$ cat src/rtl/song_sequencer.sv
// Song sequencer: steps through a small writable table of (period, duration)
// entries and drives a note player, one note at a time, timed by tick strobes.
module song_sequencer #(
    parameter int unsigned PERIOD_W = 8,
    parameter int unsigned DUR_W    = 12,
    parameter int unsigned DEPTH    = 16,
    parameter int unsigned ADDR_W   = 4
) (
    input  logic                i_clk,
    input  logic                i_rst_n,
    input  logic                i_wr_en,
    input  logic [ADDR_W-1:0]   i_wr_addr,
    input  logic [PERIOD_W-1:0] i_wr_period,
    input  logic [DUR_W-1:0]    i_wr_dur,
    input  logic [ADDR_W:0]     i_song_len,
    input  logic                i_loop,
    input  logic                i_start,
    input  logic                i_stop,
    input  logic                i_tick,
    output logic [PERIOD_W-1:0] o_note_period,
    output logic                o_note_en,
    output logic                o_note_new,
    output logic [ADDR_W-1:0]   o_cur_addr,
    output logic                o_busy,
    output logic                o_done
);

    localparam logic [ADDR_W:0] LEN_MAX = (ADDR_W+1)'(DEPTH);

    typedef enum logic [1:0] {StIdle, StFetch, StPlay, StNext} state_e;

    state_e              r_state, w_state_nxt;
    logic [PERIOD_W-1:0] r_tbl_period [DEPTH];
    logic [DUR_W-1:0]    r_tbl_dur    [DEPTH];
    logic [ADDR_W-1:0]   r_cur_addr, w_addr_nxt;
    logic [PERIOD_W-1:0] r_note_period, w_period_nxt;
    logic [DUR_W-1:0]    r_dur_cnt, w_dur_nxt;
    logic                r_note_new, w_new_nxt;
    logic                r_done, w_done_nxt;
    logic [ADDR_W:0]     w_len;
    logic [ADDR_W:0]     w_addr_inc;
    logic [PERIOD_W-1:0] w_tbl_period;
    logic [DUR_W-1:0]    w_tbl_dur;

    // Oversized song lengths are clamped to the table depth.
    assign w_len        = (i_song_len > LEN_MAX) ? LEN_MAX : i_song_len;
    assign w_addr_inc   = {1'b0, r_cur_addr} + (ADDR_W+1)'(1);
    assign w_tbl_period = r_tbl_period[r_cur_addr];
    assign w_tbl_dur    = r_tbl_dur[r_cur_addr];

    // Song table write port; contents survive reset on purpose.
    always_ff @(posedge i_clk) begin
        if (i_wr_en) begin
            r_tbl_period[i_wr_addr] <= i_wr_period;
            r_tbl_dur[i_wr_addr]    <= i_wr_dur;
        end
    end

    // State and captured-note registers.
    always_ff @(posedge i_clk or negedge i_rst_n) begin
        if (!i_rst_n) begin
            r_state       <= StIdle;
            r_cur_addr    <= '0;
            r_note_period <= '0;
            r_dur_cnt     <= '0;
            r_note_new    <= 1'b0;
            r_done        <= 1'b0;
        end else begin
            r_state       <= w_state_nxt;
            r_cur_addr    <= w_addr_nxt;
            r_note_period <= w_period_nxt;
            r_dur_cnt     <= w_dur_nxt;
            r_note_new    <= w_new_nxt;
            r_done        <= w_done_nxt;
        end
    end

    // Next-state logic; stop overrides everything outside IDLE.
    always_comb begin
        w_state_nxt  = r_state;
        w_addr_nxt   = r_cur_addr;
        w_period_nxt = r_note_period;
        w_dur_nxt    = r_dur_cnt;
        w_new_nxt    = 1'b0;
        w_done_nxt   = 1'b0;
        case (r_state)
            StIdle: begin
                if (i_start && !i_stop) begin
                    if (w_len != '0) begin
                        w_state_nxt = StFetch;
                        w_addr_nxt  = '0;
                    end else begin
                        w_done_nxt = 1'b1;
                    end
                end
            end
            StFetch: begin
                if (i_stop) begin
                    w_state_nxt = StIdle;
                end else begin
                    // Capture here so later table writes cannot disturb this note.
                    w_period_nxt = w_tbl_period;
                    w_dur_nxt    = w_tbl_dur;
                    if (w_tbl_dur == '0) begin
                        w_state_nxt = StNext;
                    end else begin
                        w_state_nxt = StPlay;
                        w_new_nxt   = 1'b1;
                    end
                end
            end
            StPlay: begin
                if (i_stop) begin
                    w_state_nxt = StIdle;
                end else if (i_tick) begin
                    if (r_dur_cnt <= DUR_W'(1)) begin
                        w_state_nxt = StNext;
                    end else begin
                        w_dur_nxt = r_dur_cnt - DUR_W'(1);
                    end
                end
            end
            StNext: begin
                if (i_stop) begin
                    w_state_nxt = StIdle;
                end else if (w_addr_inc >= w_len) begin
                    // >= so a song_len shrunk mid-play still ends cleanly.
                    if (i_loop) begin
                        w_state_nxt = StFetch;
                        w_addr_nxt  = '0;
                    end else begin
                        w_state_nxt = StIdle;
                        w_done_nxt  = 1'b1;
                    end
                end else begin
                    w_state_nxt = StFetch;
                    w_addr_nxt  = w_addr_inc[ADDR_W-1:0];
                end
            end
            default: w_state_nxt = StIdle;
        endcase
    end

    assign o_note_period = r_note_period;
    assign o_note_en     = (r_state == StPlay) && (r_note_period != '0);
    assign o_note_new    = r_note_new;
    assign o_cur_addr    = r_cur_addr;
    assign o_busy        = (r_state != StIdle);
    assign o_done        = r_done;

endmodule

$ cat config.mk
export PLATFORM = asap7
export DESIGN_NAME = song_sequencer
export DESIGN_NICKNAME = d
export VERILOG_FILES = /design/src/rtl/song_sequencer.sv
export SDC_FILE = /design/constraint.sdc
export NUM_CORES = 1
export LEC_CHECK = 0
export BUFFER_PORTS_ARGS = -buffer_cell BUFx2_ASAP7_75t_R
export CAP_MARGIN = 20
export CORE_UTILIZATION = 50
export CORNER = TC
export CTS_CLUSTER_SIZE = 28
export DETAILED_ROUTE_END_ITERATION = 10
export PLACE_DENSITY = 0.74
export SLEW_MARGIN = 0
export SYNTH_ARGS = -nofsm -noshare
export SYNTH_HDL_FRONTEND = slang
export SYNTH_SLANG_ARGS = --single-unit
export TNS_END_PERCENT = 5
$ cat constraint.sdc
# times in ps, capacitances in fF
create_clock -name i_clk -period 430 [get_ports i_clk]
set_input_delay 86 -clock i_clk [delete_from_list [all_inputs] [get_ports i_clk]]
set_output_delay 86 -clock i_clk [all_outputs]
set_load 1 [all_outputs]
Word-level counts from Yosys, hierarchy flattened

Memories as Yosys holds them, arrays and structs flattened. A register that Yosys moved wholly into a read port is not among the register bits.
Index checks and enable logic that the tools add are counted.

Logic and storage cells: 75
Bits in registers: 20
Output and inout bits: 16
Memory bits (writable): 320
Input bits: 36
Memories: 2

Memories:

| name         | words | width | rd ports | clocked after Yosys merged registers in | wr ports | line | RTL |
|---|---|---|---|---|---|---|---|
| r_tbl_dur    | 16    | 12    | 1        | 0                                       | 1        | 34   | `logic [DUR_W-1:0] r_tbl_dur [DEPTH];` |
| r_tbl_period | 16    | 8     | 1        | 1                                       | 1        | 33   | `logic [PERIOD_W-1:0] r_tbl_period [DEPTH];` |

Magnitude comparators: 3
Muxes and demuxes: 34
Bitwise operators: 1
Equality and inequality tests: 13
Reductions and logical operators: 15
Add/subtract/negate cells: 2

Operators with widths:

| operator                                                                           | count |
|---|---|
| 12-bit two-way mux                                                                 | 4 |
| 12-bit one-hot mux with 2 select lines                                             | 1 |
| 4-bit two-way mux                                                                  | 5 |
| 2-bit two-way mux                                                                  | 8 |
| 2-bit != test (second input constant)                                              | 7 |
| 12-bit by 1-bit less-or-equal comparator with 1-bit output (second input constant) | 1 |
| 12-bit logical NOT                                                                 | 1 |
| 1-bit two-way mux                                                                  | 12 |
| 12-bit by 1-bit subtractor with 12-bit output (second input constant)              | 1 |
| 5-bit AND reduction                                                                | 2 |
| 3-bit != test (second input constant)                                              | 3 |
| 2-bit one-hot mux with 4 select lines                                              | 1 |
| 4-bit one-hot mux with 2 select lines                                              | 1 |
| 8-bit nonzero test                                                                 | 1 |
| 2-bit nonzero test                                                                 | 3 |
| 4-bit by 1-bit adder with 5-bit output (second input constant)                     | 1 |
| 5-bit >= comparator                                                                | 1 |
| 5-bit greater-than comparator (second input constant)                              | 1 |
| 5-bit two-way mux                                                                  | 1 |
| 5-bit nonzero test                                                                 | 1 |
| 2-bit equality test (second input constant)                                        | 2 |
| 4-bit AND reduction                                                                | 1 |
| 2-bit by 1-bit equality test with 1-bit output (second input constant)             | 1 |
| 1-bit logical AND                                                                  | 2 |
| other kinds (5)                                                                    | 6 |

Logic depth before layout (Yosys ltp)

Gate-level depths: netlist of run 1.

Word-level depth: 6
Gate-level depth with buffers: 11
Gate-level depth less buffers: 7

Worst setup path before layout of run 1

OpenSTA, ideal clock, no wires.

Path kind: register to register
Start: register r_cur_addr[1] (netlist: o_cur_addr[1])
End: register r_state[0]
Clock period less this slack: 353.2 ps
Data arrival time: 331.0 ps
Setup time: 22.2 ps
Data required time: 407.8 ps
Path buffers: 2
Stages on the path, launching flop included: 9
Setup slack: 76.8 ps
Cells stage by stage: DFFASRHQNx1 -> BUFx2 -> BUFx2 -> OA211x2 -> AO21x1 -> OA211x2 -> OR4x1 -> OR5x1 -> AOI21x1

Word-level cells in the longest chain between the ends: 5
Elaborated cells on any way between the ends: 9
Classes of those cells: add/sub: 1; order compare: 1; mux: 5; reduce/logical: 1; memory: 1

Ends and longest elaborated chain:

| what                                                                                     | line     | RTL |
|---|---|---|
| start: declaration                                                                       | 35       | `logic [ADDR_W-1:0] r_cur_addr, w_addr_nxt;` |
| start signal: assignment                                                                 | 70       | `r_cur_addr <= w_addr_nxt;` |
| 4-bit by 1-bit adder with 5-bit output / memory read 16 x 12 bit (equally long branches) | -        |  |
| 5-bit >= comparator / 12-bit logical NOT (equally long branches)                         | 126, 104 |  |
| 2-bit two-way mux / 1-bit two-way mux (equally long branches)                            | 126, 104 |  |
| 2-bit two-way mux (on tied branches)                                                     | 124, 98  |  |
| 2-bit one-hot mux with 4 select lines *                                                  | 86       | `case (r_state)` |
| end signal: assignment                                                                   | 62       | `r_state <= StIdle;` |
| end signal: assignment                                                                   | 69       | `r_state <= w_state_nxt;` |
| end: declaration                                                                         | 32       | `state_e r_state, w_state_nxt;` |

Every way passes the cells marked *; elsewhere a longest branch is shown, timed or not.
A chain may end at the register's enable or synchronous reset.

Final worst setup path of run 1

Same ends and word-level chain as after synthesis.

==> impl_metrics.csv, run 1 <==
group,metric,value,unit
run_status,status,"completed",
clock_network,cts.path.max_buffers,3,
floorplanning,die_w,23.9,um
power_and_ir_drop,power_frac_clock,0.189,
power_and_ir_drop,pwr-share-comb,0.387,
power_and_ir_drop,ir_drop,7500,uV
grt,grtUsageTotal,0.104,
synthesis,synth-async-reset-ratio,0.0805,
final_layout,final_common_cell,"AO21x1",
clock_network,clock_latency,91,ps
timing,min_period_over_period,0.939,
setup_path,startpoint_type,"flip-flop",
drt,wl_per_cell,2.38,um
setup_path,required,500,ps
timing,fin_worst_skew,9.03,ps
synthesis,ys_seq_elements,348,
timing,maxSlewViolCount,0,
grt,grt_pass1_wl,7650,um
final_layout,fillers,2380,
power_and_ir_drop,p_total,3.65,mW
timing,rsz0062_at_grt,"no",
grt,grt_pass1_vias,14340,
placement,dpl.hpwl,3120,um
clock_network,clockRootBuffer,"BUFx8",
clock_network,cts_hold_buf,0,
power_and_ir_drop,swShare,0.320,
synthesis,synth_top_area_cell,"DFFHQNx1",
synthesis,ys_warn_count,1,
grt,grtUsagem3,0.204,
timing,worst_pin_slew,239,ps
clock_network,htreeDepth,1,
synthesis,synth.distinct_cells,37,
timing,setup_violations,0,
timing,max_freq,2.48,GHz
timing,min_period,404,ps
timing,slew_headroom,0.252,
synthesis,synth_area_leaders,"DFFHQNx1, AO21x1, NOR2x1",
clock_network,clk_pin_slew,18,ps
synthesis,synthCells,1907,
hold_path,hold_class,"input pin to async pin",
timing,finalHoldViolCount,0,
placement,port_buffers,51,
clock_network,post-cts-setup-buffer-count,0,
clock_network,clkSinkCount,348,
grt,gr-usage-m4,0.0226,
setup_path,crit_path_end_kind,"flip-flop",
clock_network,cts_tree,"built",
grt,grt_max_degree,87,
synthesis,synth_top_area_frac,0.389,
final_layout,drive_gt1_frac,0.215,
synthesis,ys_seq_area_frac,0.434,
power_and_ir_drop,p_leak,200,nW
drt,vias_per_cell,7.76,
grt,overflow,0,
power_and_ir_drop,seqPwrFrac,0.425,
power_and_ir_drop,p_per_area,14600,nW/um2
setup_path,cp.arrival,473,ps
drt,wirelength,4930,um
placement,place.gp.congestion,0.568,
floorplanning,die_area,571,um2
power_and_ir_drop,power.internal,2.49,mW
final_layout,diodes,0,
final_layout,layout.nets,1933,
timing,fin_setup_tns,0,ps
setup_path,critical_path_class,"flip-flop to flip-flop",
setup_path,cp_max_fo,66,
power_and_ir_drop,p_sw,1.17,mW
synthesis,synth_area,240,um2
synthesis,avgSynthCellArea,0.126,um2
floorplanning,core,471,um2
drt,dr_total_vias,16064,
final_layout,multi_input_area,116,um2
synthesis,synth_flop_cell,"DFFHQNx1",
floorplanning,ios,52,
final_layout,layout_common_cells,"AO21x1, DFFHQNx1, NOR2x1, INVx1, NAND2x1",
floorplanning,start_util,0.509,
grt,gr-usage-m2,0.268,
floorplanning,die_h,23.9,um
final_layout,syn_to_final_growth,4.36,%
clock_network,cts-buffers-inserted,20,
final_layout,seq_area,104,um2
drt,dr.pass1.iters,4,
clock_network,post_cts_resized,0,
drt,ant_nets,0,
drt,drt_iter0_markers,404,
floorplanning,num_rows,80,
drt,drc,0,
flow_run,max_cap_violations,0,
grt,grt_busiest_layer,"M2",
[cell usage after synthesis, drive strengths merged, types with 16 or more instances]
cell type / n
OAI21: 23
AND3: 39
DFFASRHQN: 28
OA211: 132
OR3: 43
BUF: 156
AND2: 58
OA21: 60
NOR2: 306
NAND2: 158
OA33: 16
INV: 161
DFFHQN: 320
AO21: 360
[path summary, 6_finish.rpt]
check                      slack, ps  cells after the start                        end                      start
setup reg to reg                  26                      7     r_state[0]$_DFFE_PN0P_  o_cur_addr[1]$_DFFE_PN0P_
hold reg to reg                   61                      1   r_dur_cnt[5]$_DFFE_PN0P_   r_dur_cnt[5]$_DFFE_PN0P_
hold / removal                    17                      1  o_cur_addr[2]$_DFFE_PN0P_                    i_rst_n
min in group i_clk                38                      3           o_done$_DFF_PN0_                    i_start
setup / recovery                  26                      7     r_state[0]$_DFFE_PN0P_  o_cur_addr[1]$_DFFE_PN0P_
max in group asynchronous        379                      1  o_cur_addr[0]$_DFFE_PN0P_                    i_rst_n
[worst max-delay path, stage by stage, from the launching register on]
cell and delay, ps:
DFFASRHQNx1 73, BUFx6f 41, OA211x2 68, OA33x2 43, AND2x2 24, OR4x1 45, OR5x1 45, AOI21x1 13
[through the flow]
stage / cell area (um2) / cells / utilization / setup WS [ps] / hold WS [ps]
6_report: 250 / 2071 / 0.531 / 26.3 / 16.8
5_1_grt: 250 / 2071 / 0.531 / 20.6 / 15.7
4_1_cts: 250 / 2071 / 0.531 / 30.0 / 17.5
3_5_place_dp: 242 / 2035 / 0.514 / 33.2 / 60.5
3_3_place_gp: 242 / 2035 / 0.514 / 32.8 / 60.4
2_1_floorplan: 241 / 1934 / - / 76.8 / 57.6
[cell type report]
| class | instances | area share |
|---|---|---|
| multi-input cells | 1241 | 0.465 |
| flip-flops and latches | 348 | 0.416 |
| repair buffers | 97 | 0.0361 |
| clock buffers | 29 | 0.0289 |
| inverters | 161 | 0.0283 |
| well taps | 160 | 0.0187 |
| tie cells | 28 | 0.00490 |
| clock inverters | 7 | 0.00227 |
[sequential cells by signal (all words and copies together) (netlist names)]
register and count:
o_done 1, r_tbl_dur 192, o_note_period 8, o_note_new 1, o_cur_addr 4, r_tbl_period 128
r_state 2, r_dur_cnt 12
[power groups by stage]
stage	clock network (mW)	registers, mW	logic (mW)
2_1_floorplan	0	1.56	1.29
3_3_place_gp	0	1.58	1.39
3_5_place_dp	0	1.58	1.40
4_1_cts	0.693	1.55	1.41
5_1_grt	0.720	1.57	1.48
6_report	0.689	1.55	1.41
[layer usage]
metal / routed length [um] / vias to the layer above
M1: - / 6300
M2: 2040 / 8839
M3: 2260 / 866
M4: 540 / 57
M5: 82 / 2
M6: 0 / 0
M7: 0 / -
[logic make-up (layout without fill, tap and decap cells)]
logic type             after synthesis  in the layout  share of synthesized area
DFF                                348            348                      0.434
other                                1             28                   0.000183
buffers and inverters              317            294                     0.0805
and+or+nand+nor                    628            628                      0.231
AOI/OAI and AO/OA                  613            613                      0.255
(Power assumes the default switching activity.)
==> run 2, diff against run 1 <==
--- a/config.mk
+++ b/config.mk
@@ -11,6 +11,7 @@
 export CORNER = TC
 export CTS_CLUSTER_SIZE = 28
 export DETAILED_ROUTE_END_ITERATION = 10
+export MAX_ROUTING_LAYER = M5
 export PLACE_DENSITY = 0.74
 export SLEW_MARGIN = 0
 export SYNTH_ARGS = -nofsm -noshare
==> run 2 against run 1 <==
  * Via count up 1.1%
  * Worst setup slack better by 0.96 ps
  * Clock power up 14%
  * Largest cell class unchanged
  * Combinational power about the same
  * Maximum frequency up 0.24%
  * Cell count unchanged
  * Cell area up 0.54%
  * Clock skew up 0.37 ps
==> impl_metrics.csv, run 2 (same netlist as run 1, synthesis figures left out) <==
group,metric,value,unit
timing,min_period_over_period,0.937,
placement,dpl.hpwl,3140,um
placement,place_area,242,um2
setup_path,required,496,ps
setup_path,crit_top_cell,"OA211x2",
drt,wirelength,4980,um
setup_path,critical_path_class,"flip-flop to flip-flop",
grt,grtUsageTotal,0.135,
setup_path,startpoint_type,"flip-flop",
floorplanning,num_rows,80,
clock_network,htreeDepth,1,
clock_network,cts_hold_buf,0,
hold_path,hold_class,"input pin to async pin",
timing,setup_violations,0,
floorplanning,die_w,23.9,um
clock_network,clockRootBuffer,"BUFx8",
drt,dr_wl_m4,605,um
grt,grt_pass1_wl,7570,um
timing,rsz0062_at_grt,"no",
placement,place.gp.congestion,0.632,
floorplanning,ios,52,
timing,worst_pin_slew,200,ps
timing,slew_headroom,0.374,
timing,worst_slack,27.3,ps
setup_path,rr_worst_depth,7,
final_layout,multi_input_area,116,um2
clock_network,clock_latency,92,ps
drt,ant_nets,0,
setup_path,cpPeakStageDelay,69,ps
floorplanning,die_area,571,um2
clock_network,post_cts_resized,0,
drt,drt_iter0_markers,463,
drt,wl_per_cell,2.40,um
final_layout,layout_common_cells,"AO21x1, DFFHQNx1, NOR2x1, INVx1, NAND2x1",
grt,overflow,0,
clock_network,cts.path.max_buffers,3,
final_layout,layout.nets,1933,
drt,dr.pass1.iters,4,
drt,drc,0,
placement,dp_slack,35.9,ps
power_and_ir_drop,p_leak,202,nW
grt,grt_pass1_vias,14173,
drt,dr_total_vias,16233,
drt,wl_m2,2000,um
final_layout,syn_to_final_growth,4.93,%
setup_path,cp_top_family,"simple AND/OR/NAND/NOR gates",
final_layout,diodes,0,
final_layout,drive_gt1_frac,0.215,
drt,m3_length,2280,um
timing,finalHoldViolCount,0,
setup_path,crit_path_end_kind,"flip-flop",
drt,vias_per_cell,7.84,
setup_path,crit_cells,7,
final_layout,seq_area,104,um2
final_layout,biggestRegsByFlops,"r_tbl_dur: 192 flops, r_tbl_period: 128 flops, r_dur_cnt: 12 flops",
final_layout,largest_reg_flops,192,
floorplanning,core,471,um2
final_layout,final_common_cell,"AO21x1",
power_and_ir_drop,ir_drop,7050,uV
timing,max_freq,2.48,GHz
clock_network,clk_pin_slew,20,ps
clock_network,cts-buffers-inserted,20,
run_status,status,"completed",
setup_path,crit_path_cell_trace,"BUFx6f > OA211x2 > OR3x1 > OA211x2 > OR4x1 > OR5x1 > AOI21x1",
setup_path,cpMaxStageDelayCell,"DFFASRHQNx1",
grt,grt_max_degree,87,
floorplanning,die_h,23.9,um
timing,min_period,403,ps
setup_path,r2r_setup_slack,27,ps
timing,fin_worst_skew,9.40,ps
clock_network,clkSinkCount,348,
setup_path,cp.arrival,469,ps
setup_path,reg2reg_to,"r_state[0]$_DFFE_PN0P_",
floorplanning,start_util,0.509,
setup_path,cp_max_fo,86,
timing,fin_setup_tns,0,ps
setup_path,path_buf_inv,1,
final_layout,stdcell_area,251,um2
flow_run,max_cap_violations,0,
final_layout,regMostFlops,"r_tbl_dur",
placement,port_buffers,51,
timing,maxSlewViolCount,0,
final_layout,fillers,2286,
clock_network,post-cts-setup-buffer-count,0,
power_and_ir_drop,p_per_area,14900,nW/um2
setup_path,r2r-start,"o_cur_addr[0]$_DFFE_PN0P_",
clock_network,cts_tree,"built",
-- run 2: cell types whose count changed in the layout (fill, tap and decap cells not counted) --
cell    change
INVx5       +1
BUFx10      -2
BUFx24      +4
INVx3       -4
INVx6       +1
BUFx2       -2
BUFx6f      +1
BUFx3       +1
-- run 2: per-stage QoR --
step | util | hold slack (ps) | cells | power (mW)
finish | 0.534 | 11.3 | 2071 | 3.75
detailed placement | 0.514 | 61.4 | 2035 | 2.98
global placement | 0.514 | 60.5 | 2035 | 2.96
floorplan | - | 57.6 | 1934 | 2.85
global route | 0.534 | 15.8 | 2071 | 3.86
CTS | 0.534 | 16.5 | 2071 | 3.75
-- run 2: per-layer routing --
| metal | share of wire | vias up | global-route usage |
|---|---|---|---|
| M3 | 0.46 | 979 | 0.199 |
| M6 | 0 | 0 | - |
| M2 | 0.40 | 8889 | 0.268 |
| M4 | 0.12 | 65 | 0.0226 |
| M7 | 0 | - | - |
| M1 | - | 6300 | - |
| M5 | 0.018 | 0 | 0.0155 |
-- run 2: worst max path at each step --
stage | from | end
after floorplan | o_cur_addr[1]$_DFFE_PN0P_ | r_state[0]$_DFFE_PN0P_
after global placement | i_stop | r_dur_cnt[0]$_DFFE_PN0P_
after detailed placement | i_stop | r_dur_cnt[0]$_DFFE_PN0P_
after CTS | o_cur_addr[0]$_DFFE_PN0P_ | r_state[0]$_DFFE_PN0P_
after global routing | o_cur_addr[0]$_DFFE_PN0P_ | r_state[0]$_DFFE_PN0P_
final | o_cur_addr[0]$_DFFE_PN0P_ | r_state[0]$_DFFE_PN0P_
-- run 2: area by class of cell --
type	count	share of cell area
Clock buffer	31	0.0351
Clock inverter	5	0.00197
Inverter	161	0.0281
Multi-Input combinational cell	1241	0.463
Sequential cell	348	0.413
Tap cell	160	0.0186
Tie cell	28	0.00487
Timing Repair Buffer	97	0.0352
-- run 2: where the power goes --
part / switching (mW) / internal (mW)
logic: 0.641 / 0.770
registers: 0.197 / 1.36
clock network: 0.344 / 0.442
total: 1.18 / 2.57
